File: src/rtl/ps2_pkg.sv
// Shared types, constants and helpers for the PS/2 host-side blocks.
// Imported by the host transmitter and its line synchronizers.
package ps2_pkg;

    typedef enum logic [2:0] {
        IDLE      = 3'd0,
        INHIBIT   = 3'd1,
        REQ       = 3'd2,
        SEND      = 3'd3,
        ACK       = 3'd4,
        WAIT_IDLE = 3'd5
    } ps2_state_t;

    // Start + 8 data + parity + stop
    localparam int FRAME_BITS = 11;

    localparam logic [7:0] CMD_SET_LEDS = 8'hED;
    localparam logic [7:0] CMD_RESET    = 8'hFF;

    // PS/2 frames carry odd parity: the parity bit makes the total count of ones odd
    function automatic logic odd_parity(input logic [7:0] data);
        return ~^data;
    endfunction

    function automatic int max3(input int a, input int b, input int c);
        int m;
        m = (a > b) ? a : b;
        return (m > c) ? m : c;
    endfunction

endpackage

File: src/rtl/ps2_host_tx_if.sv
// Command handshake between system logic and the PS/2 host transmitter.
// master = requester (system logic), slave = transmitter.
interface ps2_host_tx_if;

    logic [7:0] tx_data;
    logic       tx_valid;
    logic       tx_ready;
    logic       tx_done;
    logic       tx_error;

    modport master (
        output tx_data,
        output tx_valid,
        input  tx_ready,
        input  tx_done,
        input  tx_error
    );

    modport slave (
        input  tx_data,
        input  tx_valid,
        output tx_ready,
        output tx_done,
        output tx_error
    );

endinterface

File: src/rtl/ps2_line_sync.sv
// Two-flop synchronizer for an asynchronous PS/2 pin plus a registered
// falling-edge flag that fires one cycle after the synchronized level drops.
module ps2_line_sync (
    input  logic clock,
    input  logic reset,
    input  logic pin,
    output logic level,
    output logic fall
);

    logic meta_r;
    logic sync_r;
    logic prev_r;
    logic fall_r;

    // Synchronizer chain and edge flag; an idle PS/2 line floats high
    always_ff @(posedge clock) begin
        if (reset) begin
            meta_r <= 1'b1;
            sync_r <= 1'b1;
            prev_r <= 1'b1;
            fall_r <= 1'b0;
        end else begin
            meta_r <= pin;
            sync_r <= meta_r;
            prev_r <= sync_r;
            fall_r <= prev_r & ~sync_r;
        end
    end

    assign level = sync_r;
    assign fall  = fall_r;

endmodule

File: src/rtl/ps2_host_tx.sv
// Host-to-device PS/2 transmitter: inhibits the bus, issues a request-to-send,
// shifts one byte out on device clock falling edges and checks the device ACK.
module ps2_host_tx
    import ps2_pkg::*;
#(
    parameter int INHIBIT_CYCLES = 6000,
    parameter int SETUP_CYCLES   = 50,
    parameter int TIMEOUT_CYCLES = 1_000_000
) (
    input  logic         clock,
    input  logic         reset,
    ps2_host_tx_if.slave bus,
    input  logic         ps2_clk_in,
    input  logic         ps2_data_in,
    output logic         ps2_clk_oe,
    output logic         ps2_data_oe
);

    localparam int CNT_MAX = max3(INHIBIT_CYCLES, SETUP_CYCLES, TIMEOUT_CYCLES);
    localparam int CNT_W   = ($clog2(CNT_MAX) < 2) ? 2 : $clog2(CNT_MAX);

    typedef logic [CNT_W-1:0] cnt_t;

    localparam cnt_t CNT_ZERO     = {CNT_W{1'b0}};
    localparam cnt_t CNT_ONE      = {{(CNT_W-1){1'b0}}, 1'b1};
    localparam cnt_t INHIBIT_LAST = cnt_t'(INHIBIT_CYCLES - 1);
    localparam cnt_t SETUP_LAST   = cnt_t'(SETUP_CYCLES - 1);
    localparam cnt_t TIMEOUT_LAST = cnt_t'(TIMEOUT_CYCLES - 1);

    ps2_state_t state_r, state_s;
    cnt_t       cnt_r, cnt_s;
    logic [3:0] bit_cnt_r, bit_cnt_s;
    logic [7:0] data_r, data_s;
    logic       parity_r, parity_s;
    logic       clk_oe_r, clk_oe_s;
    logic       data_oe_r, data_oe_s;
    logic       ready_r, ready_s;
    logic       done_r, done_s;
    logic       error_r, error_s;
    logic       timeout_s;

    logic       clk_level_s;
    logic       clk_fall_s;
    logic       data_level_s;
    logic       data_fall_unused_s;

    ps2_line_sync u_clk_sync (
        .clock (clock),
        .reset (reset),
        .pin   (ps2_clk_in),
        .level (clk_level_s),
        .fall  (clk_fall_s)
    );

    ps2_line_sync u_data_sync (
        .clock (clock),
        .reset (reset),
        .pin   (ps2_data_in),
        .level (data_level_s),
        .fall  (data_fall_unused_s)
    );

    // State, counters and every output are registered here
    always_ff @(posedge clock) begin
        if (reset) begin
            state_r   <= IDLE;
            cnt_r     <= CNT_ZERO;
            bit_cnt_r <= 4'd0;
            data_r    <= 8'h00;
            parity_r  <= 1'b0;
            clk_oe_r  <= 1'b0;
            data_oe_r <= 1'b0;
            ready_r   <= 1'b1;
            done_r    <= 1'b0;
            error_r   <= 1'b0;
        end else begin
            state_r   <= state_s;
            cnt_r     <= cnt_s;
            bit_cnt_r <= bit_cnt_s;
            data_r    <= data_s;
            parity_r  <= parity_s;
            clk_oe_r  <= clk_oe_s;
            data_oe_r <= data_oe_s;
            ready_r   <= ready_s;
            done_r    <= done_s;
            error_r   <= error_s;
        end
    end

    // Next-state logic; one shared counter times inhibit, setup and the edge-gap watchdog
    always_comb begin
        state_s   = state_r;
        cnt_s     = cnt_r;
        bit_cnt_s = bit_cnt_r;
        data_s    = data_r;
        parity_s  = parity_r;
        clk_oe_s  = clk_oe_r;
        data_oe_s = data_oe_r;
        done_s    = 1'b0;
        error_s   = 1'b0;
        timeout_s = (cnt_r == TIMEOUT_LAST) && !clk_fall_s;

        case (state_r)
            IDLE: begin
                clk_oe_s  = 1'b0;
                data_oe_s = 1'b0;
                cnt_s     = CNT_ZERO;
                bit_cnt_s = 4'd0;
                if (bus.tx_valid && ready_r) begin
                    data_s   = bus.tx_data;
                    parity_s = odd_parity(bus.tx_data);
                    clk_oe_s = 1'b1;
                    state_s  = INHIBIT;
                end else begin
                    state_s  = IDLE;
                end
            end

            INHIBIT: begin
                if (cnt_r == INHIBIT_LAST) begin
                    cnt_s     = CNT_ZERO;
                    data_oe_s = 1'b1;
                    state_s   = REQ;
                end else begin
                    cnt_s     = cnt_r + CNT_ONE;
                end
            end

            REQ: begin
                if (cnt_r == SETUP_LAST) begin
                    cnt_s     = CNT_ZERO;
                    bit_cnt_s = 4'd0;
                    clk_oe_s  = 1'b0;
                    state_s   = SEND;
                end else begin
                    cnt_s     = cnt_r + CNT_ONE;
                end
            end

            SEND: begin
                if (clk_fall_s) begin
                    cnt_s     = CNT_ZERO;
                    bit_cnt_s = bit_cnt_r + 4'd1;
                    // bit_cnt_r holds k-1 for the edge being served
                    if (bit_cnt_r < 4'd8) begin
                        data_oe_s = ~data_r[bit_cnt_r[2:0]];
                    end else if (bit_cnt_r == 4'd8) begin
                        data_oe_s = ~parity_r;
                    end else begin
                        data_oe_s = 1'b0;
                        state_s   = ACK;
                    end
                end else if (timeout_s) begin
                    cnt_s     = CNT_ZERO;
                    clk_oe_s  = 1'b0;
                    data_oe_s = 1'b0;
                    error_s   = 1'b1;
                    state_s   = IDLE;
                end else begin
                    cnt_s     = cnt_r + CNT_ONE;
                end
            end

            ACK: begin
                if (clk_fall_s) begin
                    cnt_s     = CNT_ZERO;
                    if (data_level_s) begin
                        error_s = 1'b1;
                        state_s = IDLE;
                    end else begin
                        state_s = WAIT_IDLE;
                    end
                end else if (timeout_s) begin
                    cnt_s     = CNT_ZERO;
                    clk_oe_s  = 1'b0;
                    data_oe_s = 1'b0;
                    error_s   = 1'b1;
                    state_s   = IDLE;
                end else begin
                    cnt_s     = cnt_r + CNT_ONE;
                end
            end

            WAIT_IDLE: begin
                if (clk_level_s && data_level_s) begin
                    cnt_s   = CNT_ZERO;
                    done_s  = 1'b1;
                    state_s = IDLE;
                end else if (clk_fall_s) begin
                    cnt_s   = CNT_ZERO;
                end else if (timeout_s) begin
                    cnt_s     = CNT_ZERO;
                    clk_oe_s  = 1'b0;
                    data_oe_s = 1'b0;
                    error_s   = 1'b1;
                    state_s   = IDLE;
                end else begin
                    cnt_s   = cnt_r + CNT_ONE;
                end
            end

            default: begin
                cnt_s     = CNT_ZERO;
                clk_oe_s  = 1'b0;
                data_oe_s = 1'b0;
                state_s   = IDLE;
            end
        endcase

        ready_s = (state_s == IDLE);
    end

    assign bus.tx_ready  = ready_r;
    assign bus.tx_done   = done_r;
    assign bus.tx_error  = error_r;
    assign ps2_clk_oe    = clk_oe_r;
    assign ps2_data_oe   = data_oe_r;

endmodule

File: src/flat_wrapper.sv
// flat-port wrapper written by rule: the top's interface ports become plain ports
module ps2_host_tx_flat import ps2_pkg::*;
#(
    parameter int INHIBIT_CYCLES = 6000,
    parameter int SETUP_CYCLES   = 50,
    parameter int TIMEOUT_CYCLES = 1_000_000
)
  (clock, reset, ps2_clk_in, ps2_data_in, ps2_clk_oe, ps2_data_oe, bus_tx_data, bus_tx_valid, bus_tx_ready, bus_tx_done, bus_tx_error);
  ps2_host_tx_if bus_i ();
  input  logic clock;
  input  logic reset;
  input  logic ps2_clk_in;
  input  logic ps2_data_in;
  output logic ps2_clk_oe;
  output logic ps2_data_oe;
  input wire logic [$bits(bus_i.tx_data)-1:0] bus_tx_data;
  input wire logic [$bits(bus_i.tx_valid)-1:0] bus_tx_valid;
  output wire logic [$bits(bus_i.tx_ready)-1:0] bus_tx_ready;
  output wire logic [$bits(bus_i.tx_done)-1:0] bus_tx_done;
  output wire logic [$bits(bus_i.tx_error)-1:0] bus_tx_error;
  assign bus_i.tx_data = bus_tx_data;
  assign bus_i.tx_valid = bus_tx_valid;
  assign bus_tx_ready = bus_i.tx_ready;
  assign bus_tx_done = bus_i.tx_done;
  assign bus_tx_error = bus_i.tx_error;
  ps2_host_tx #(.INHIBIT_CYCLES(INHIBIT_CYCLES), .SETUP_CYCLES(SETUP_CYCLES), .TIMEOUT_CYCLES(TIMEOUT_CYCLES)) u_core (.clock(clock), .reset(reset), .bus(bus_i), .ps2_clk_in(ps2_clk_in), .ps2_data_in(ps2_data_in), .ps2_clk_oe(ps2_clk_oe), .ps2_data_oe(ps2_data_oe));
endmodule
File: config.mk
export PLATFORM = asap7
export DESIGN_NAME = ps2_host_tx_flat
export DESIGN_NICKNAME = d
export VERILOG_FILES = /design/src/rtl/ps2_pkg.sv /design/src/rtl/ps2_host_tx_if.sv /design/src/rtl/ps2_line_sync.sv /design/src/rtl/ps2_host_tx.sv /design/src/flat_wrapper.sv
export SDC_FILE = /design/constraint.sdc
export NUM_CORES = 1
export LEC_CHECK = 0
export BUFFER_PORTS_ARGS = -buffer_cell BUFx2_ASAP7_75t_R
export CORE_ASPECT_RATIO = 0.7
export CORE_UTILIZATION = 30
export CORNER = TC
export DETAILED_ROUTE_END_ITERATION = 6
export GPL_TIMING_DRIVEN = 0
export PLACE_DENSITY = 0.47
export SETUP_SLACK_MARGIN = 10.0
export SKIP_LAST_GASP = 1
export SLEW_MARGIN = 15
export SYNTH_ARGS = -nofsm -noshare
export SYNTH_HDL_FRONTEND = slang
export SYNTH_HIERARCHICAL = 1
export SYNTH_MINIMUM_KEEP_SIZE = 0
export SYNTH_SLANG_ARGS = --single-unit
File: constraint.sdc
# times in ps, capacitances in fF
create_clock -name clock -period 340 [get_ports clock]
set_input_delay 17 -clock clock [delete_from_list [all_inputs] [get_ports clock]]
set_output_delay 17 -clock clock [all_outputs]
set_load 0.5 [all_outputs]
==> summary.md, run 1 <==
| Metric | Value |
|---|---|
| Status | complete, no violations |
| Layout cell share with drive strength beyond 1 | 0.3758 |
| Placed Area | just under 40 sq um |
| Fillers | a little under 600 |
| Final setup vio count | 0 |
| Total Wirelength | 693 um |
| Power Density | between 8000 and 9000 nW/um^2 |
| Clock Latency Late Sink | ~58 ps |
| Multi-input gate area | roughly 20 sq um |
| Max_cap viols | 0 |
| First-pass iteration count of the detailed router | 4 |
| Sink Count | 47 |
| Worst slew pin tran | 60.79 ps |
| Final HPWL DP | 492.5 um |
| Layout area overhead | 16.43% |
| Max_slew headroom | 0.8100 |
| Leakage | about 39 nW |
| Worst Skew | 3.316 ps |
| Syn Std Cell Area | approximately 36 sq um |
| Die X | roughly 15 um |
| Initial core utilization | 0.3102 |
| Clock Tree Buf Depth | 2 |
| Total GRT Usage | 0.05101 |
| Fin crit share | 0.9475 |
| DIE AREA | approximately 170 sq um |
| Row Count | 33 |
| CTS tree | built |
| Ant diodes | 0 |
| Vias in the first global route | around 2.3k |
| Residual DRC | 0 |
| Fin. Hold Viols | 0 |
| Critical Path RT | 387 ps |
| Largest net degree at the start of global routing | 15 |
| Slew Limit Fails | 0 |
| First-pass GRT wire length | about 1100 um |
| Post-route cell area | between 40 and 50 sq um |
| Initial DRC Count | between 60 and 70 |
| Hold-critical path depth | 3 |
| Mean area per synthesized cell | roughly 0.13 sq um |
| Mapped Nets | about 300 |
| CP Max Fanout | 4 |
| Peak supply drop | approximately 0.0026 V |
| Min Tclk post-route | between 300 and 400 ps |
| Clock transition at path regs | ~27 ps |
| Crit Path Class | flop to flop |
| Synthesized instance count | between 200 and 300 |
| CORE AREA | between 100 and 150 sq um |
| Crit path arrival time | 369 ps |
| R2r worst-path depth | 6 |
| Vias post-DR | roughly 2.6k |
| Gpl congestion | slightly above 0.5 |
| IO buf count | 17 |
| Post-layout util | 0.3611 |
| Critical path capture point type | flop |
| Remaining global-route overflow | 0 |
| CTS buffer count | 5 |
| RSZ-0062 raised after global routing | no |
| CP startpoint kind | flop |
| Ys Warns | 35 |
| Reg area | 13.72 sq um |
| Fmax | 3104 MHz |
| H-tree Lvls | 2 |
| Vias per Instance | around 6.7 |
| Die extent in y | 11.18 um |
| Clock root cell | BUFx4 |
| I/O Pins | 18 |
| Min-delay worst type | primary input to flop |
| Wire per inst | 1.750 um |
| Final ANT Viol Nets | 0 |
| Nets | approximately 340 |
routing by layer:
layer / vias to the layer above / global-route usage / wire length (um)
M4: 13 / 0.01706 / 51
M7: - / 0 / 0
M6: 0 / 0 / 0
M3: 100 / 0.07677 / 263
M5: 0 / 0.01301 / 15
M2: 1444 / 0.1442 / 361
M1: 1080 / - / -
critical path, stage by stage (launching register included):
cell      delay, ps
DFFHQNx2         64
OR5x1            48
OR5x1            55
OR3x2            43
OR5x1            45
XOR2x2           37
AND2x4           18
registers in the layout (all words and copies together), names as in the netlist, 3 cells and up:
name and count:
u_core/cnt_r 20, u_core/data_r 8, u_core/bit_cnt_r 4, u_core/state_r 3
final timing paths:
path	end	slack, ps	startpoint
worst max-delay path	u_core/cnt_r[19]	18	u_core/cnt_r[0]
worst min-delay path	u_core/u_data_sync/meta_r	4	ps2_data_in
worst max register to register	u_core/cnt_r[19]	18	u_core/cnt_r[0]
worst min register to register	u_core/u_clk_sync/level	45	u_core/u_clk_sync/meta_r
placed cells by master (no fill, tap or decap), types with 5 or more instances in the layout:
cell type,n
OA211x2,17
OR4x1,8
INVx1,24
BUFx4,5
NAND2x1,36
DFFHQNx1,46
NOR2x1,9
AND3x1,27
BUFx2,42
AO21x1,14
BUFx3,8
OR2x2,10
AND2x2,10
XNOR2x2,7
OR3x1,14
area by class of cell:
class / count / share of cell area
Multi-Input combinational cell: 198 / 0.4816
Sequential cell: 47 / 0.3263
Timing Repair Buffer: 37 / 0.06692
Tap cell: 66 / 0.04577
Inverter: 27 / 0.03017
Clock buffer: 8 / 0.02670
Buffer: 13 / 0.02254
per-stage QoR:
stage                     setup slack (ps)  total power (W)  std cells  hold slack [ps]  TNS, ps
after floorplan                     -12.84        0.0002196        285            15.41   -23.33
after global placement              -33.07        0.0002288        368            45.12   -101.4
after detailed placement            -31.96        0.0002286        368            45.96   -81.55
after CTS                            11.66        0.0003434        394            1.855        0
after global routing                 10.59        0.0003506        396           0.8336        0
final                                17.85        0.0003408        396            3.666        0
repair_timing:
item,in CTS,in global routing
resized for setup,2,3
endpoints found under the setup margin,20,14
pin swaps,2,2
endpoints found under the hold margin,14,0
setup buffers,6,2
hold buffers,12,0
power by group:
part | switching, W | leakage [nW] | internal (W)
clock network | 0.0000531 | 1.52 | 0.0000636
registers | 0.00000433 | 10.4 | 0.000171
logic | 0.0000220 | 27.1 | 0.0000265
total | 0.0000794 | 39.0 | 0.000261
Power figures use the tool's default switching activity.
==> run 2: changes to the inputs <==
SYNTH_HIERARCHICAL = default   (was 1)
SYNTH_MINIMUM_KEEP_SIZE = default   (was 0)
==> summary.md, run 2 <==
| Metric | Value |
|---|---|
| Status | complete, no violations |
| Wire per inst | 1.719 um (-1.8%) |
| Initial core utilization | 0.3058 (-0.004349) |
| Final ANT Viol Nets | 0 (unchanged) |
| Fmax | 3106 MHz (about the same) |
| Max_cap viols | 0 (unchanged) |
| Die extent in y | 11.06 um (-1.1%) |
| Remaining global-route overflow | 0 (unchanged) |
| Ant diodes | 0 (unchanged) |
| Slew Limit Fails | 0 (unchanged) |
| Largest net degree at the start of global routing | 14 (-1) |
| Leakage | 38.20 nW (-2.1%) |
| Crit Path Class | flop to flop |
| Sink Count | 47 (unchanged) |
| Worst slew pin tran | 63.04 ps (+2.250 ps) |
| Synth Flop Type | DFFHQNx1 |
| H-tree Lvls | 2 (unchanged) |
| Vias post-DR | 2434 (-7.7%) |
| Initial DRC Count | 66 (unchanged) |
| First-pass GRT wire length | 1092 um (-1.7%) |
| CTS tree | built |
| Residual DRC | 0 (unchanged) |
| Clock transition at path regs | 26 ps (about the same) |
| Syn Std Cell Area | 35.17 sq um (-2.6%) |
| Hold Path End | u_core.state_r[1] |
| Clock Latency Late Sink | 58 ps (about the same) |
| Multi-input gate area | 19.36 sq um (-4.4%) |
| Gpl congestion | 0.5445 (+5.6%) |
| M2 Use GR | 0.1415 (-0.002622) |
| Reg-to-reg setup timing slack | 18 ps (about the same) |
| Fin. Hold Viols | 0 (unchanged) |
| Vias in the first global route | 2258 (-3.8%) |
| Vias per Instance | 6.273 (-5.8%) |
| Top cell type's share of synthesized area | 0.3897 |
| CP Max Fanout | 10 (+6) |
| Hold-critical path depth | 4 (+1) |
| Total GRT Usage | 0.05173 (+0.0007154) |
| Max reg flops | 20 (unchanged) |
| Clock root cell | BUFx4 |
| Row Count | 33 (unchanged) |
| CP startpoint kind | flop |
| Critical path capture point type | flop |
| Crit path arrival time | 377 ps (+8 ps) |
| Fin crit share | 0.9469 (about the same) |
| Critical path's largest stage delay | 64 ps (about the same) |
| Total Wirelength | 667 um (-3.8%) |
| Final setup vio count | 0 (unchanged) |
| Reg2reg start | u_core.cnt_r[0] |
| Layout cell share with drive strength beyond 1 | 0.3913 (+0.01555) |
| DIE AREA | 165.2 sq um (-2.2%) |
| Mean area per synthesized cell | 0.1279 sq um (+0.92%) |
| CP bufs+invs | 2 (+2) |
| RR Endpoint | u_core.cnt_r[19] |
| R2r worst-path depth | 7 (+1) |
| Yosys top cell by area | DFFHQNx1 |
| Top flop regs | u_core.cnt_r (20), u_core.data_r (8), u_core.bit_cnt_r (4) |
| Min Tclk post-route | 322.0 ps (-0.1939 ps) |
| Top Usage Layer GRT | M2 |
| Min-delay src | reset |
| Biggest register | u_core.cnt_r |
| Post-layout util | 0.3563 (-0.004850) |
| Largest cells by area after synthesis | DFFHQNx1, NAND2x1, OA211x2 |
| M3 usage | 0.07967 (+0.002904) |
| Worst Skew | 3.662 ps (+0.3460 ps) |
| Reg area | 13.72 sq um (unchanged) |
| Slowest cell on crit path | DFFHQNx2 |
| Critical Path RT | 395 ps (+8 ps) |
| Die X | 14.94 um (-1.1%) |
| Final HPWL DP | 493.7 um (+0.24%) |
| Min-delay worst type | primary input to flop |
| RSZ-0062 raised after global routing | yes |
| First-pass iteration count of the detailed router | 4 (unchanged) |
| Most frequent cells in the layout | DFFHQNx1, BUFx2, NAND2x1 |
| Dpl cells | 358 (-2.7%) |
| Power Density | 7697 nW/um^2 (-5.0%) |
| Count leader, synth | DFFHQNx1 |
| CTS buffer count | 5 (unchanged) |
| I/O Pins | 18 (unchanged) |
| Fillers | 574 (-0.69%) |
| Peak supply drop | 0.002064 V (-20%) |
| Max_slew headroom | 0.8030 (-0.007033) |
| Most common cell after layout, fill and taps aside | DFFHQNx1 |
| Post-synth cell types | 29 |
| Async set-reset flop share out of synthesis | 0 |
| CORE AREA | 115.0 sq um (-1.2%) |
| Layout area overhead | 16.50% (about the same) |
| Synth cell count leaders | DFFHQNx1, NAND2x1, INVx1 |
| Final std cells w/o fill | 388 (-2.0%) |
| CP top delay family | simple AND/OR/NAND/NOR gates |
| Nets | 334 (-2.3%) |
| #FFs+latches synth | 47 |
| Ys Warns | 1 (-97%) |
| Most used cell, CP | AND2x2 |
| Cell Chain, Critical Path | BUFx3, OR4x1, OR5x1, AND2x2, OA21x2, BUFx2, AND2x2 |
| Clock Tree Buf Depth | 2 (unchanged) |
| Seq/Total Area, Yosys | 0.3897 |
| IO buf count | 17 (unchanged) |
| Synthesized instance count | 275 (-3.5%) |
| Mapped Nets | 288 (-3.4%) |
| M4 Use GR | 0.01750 (+0.0004382) |
[run 2: cell types whose count changed in the layout (fill, tap and decap cells not counted), sizes merged, moves of 2 or more]
cell   before  now
OR4         8    6
AO221       2    0
AO21       14   12
AND3       28   21
AND5        3    1
OA21        4    8
NAND3       2    4
AND2       11    8
OR2        12   16
OR5         3    5
OR3        15   17
OA211      17   20
OA22        3    1
NAND2      36   31
[run 2: tightest hold or removal path, stage by stage]
cell and delay (ps):
BUFx2 13, BUFx2 21, AO21x1 18, INVx1 7
[run 2: how the worst max path moves through the flow]
stage	start	endpoint	slack [ps]	depth (start not counted)
after floorplan	u_core.cnt_r[0]	u_core.cnt_r[17]	-5	6
after global placement	u_core.cnt_r[0]	u_core.cnt_r[17]	-26	6
after detailed placement	u_core.cnt_r[0]	u_core.cnt_r[17]	-24	6
after CTS	u_core.cnt_r[2]	u_core.cnt_r[17]	7	6
after global routing	u_core.state_r[0]	u_core.cnt_r[16]	10	9
final	u_core.cnt_r[0]	u_core.cnt_r[19]	18	7
[run 2: repair_timing]
item / in CTS / in global routing
endpoints found under the setup margin: 16 / 20
endpoints found under the hold margin: 13 / 0
hold buffers: 13 / 0
gates resized for setup: 2 / 1
pin swaps: 3 / 1
setup buffers: 6 / 3
[run 2: cell families (layout without fill, tap and decap cells)]
family,count (synthesis),count (layout),synth area share
xor+xnor,11,11,0.05058
buf+inv,40,87,0.05970
compound gates,54,54,0.1725
simple gates,123,123,0.3275
flops,47,47,0.3897
[run 2: layout make-up]
| cell class | count | area share |
|---|---|---|
| multi-input combinational | 188 | 0.4726 |
| sequential | 47 | 0.3349 |
| timing repair buffer | 39 | 0.07260 |
| tap | 66 | 0.04698 |
| inverter | 28 | 0.03060 |
| buffer | 12 | 0.02135 |
| clock buffer | 8 | 0.02100 |
[run 2: per-stage QoR]
| step | hold WS [ps] | power (W) | setup slack (ps) | area (sq um) | setup TNS (ps) |
|---|---|---|---|---|---|
| 2_1_floorplan | 26.19 | 0.0002156 | -4.517 | 35.17 | -4.517 |
| 3_3_place_gp | 43.32 | 0.0002245 | -25.67 | 38.33 | -49.96 |
| 3_5_place_dp | 43.52 | 0.0002243 | -24.02 | 38.33 | -46.75 |
| 4_1_cts | 2.494 | 0.0003182 | 6.600 | 40.69 | 0 |
| 5_1_grt | 5.120 | 0.0003256 | 9.968 | 40.97 | 0 |
| 6_report | 3.801 | 0.0003153 | 18.05 | 40.97 | 0 |
[run 2: layer usage]
| layer | part of all wire | vias up | routed length [um] |
|---|---|---|---|
| M7 | 0 | - | 0 |
| M6 | 0 | 0 | 0 |
| M5 | 0.025 | 0 | 17 |
| M4 | 0.063 | 16 | 42 |
| M3 | 0.38 | 107 | 251 |
| M2 | 0.53 | 1272 | 355 |
| M1 | - | 1039 | - |
[run 2: power by group]
part	switching [W]	internal (W)	total, W	leakage [nW]
logic	0.0000202	0.0000248	0.0000450	26.7
clock network	0.0000507	0.0000448	0.0000955	1.04
registers	0.00000427	0.000171	0.000175	10.4
total	0.0000752	0.000240	0.000315	38.2
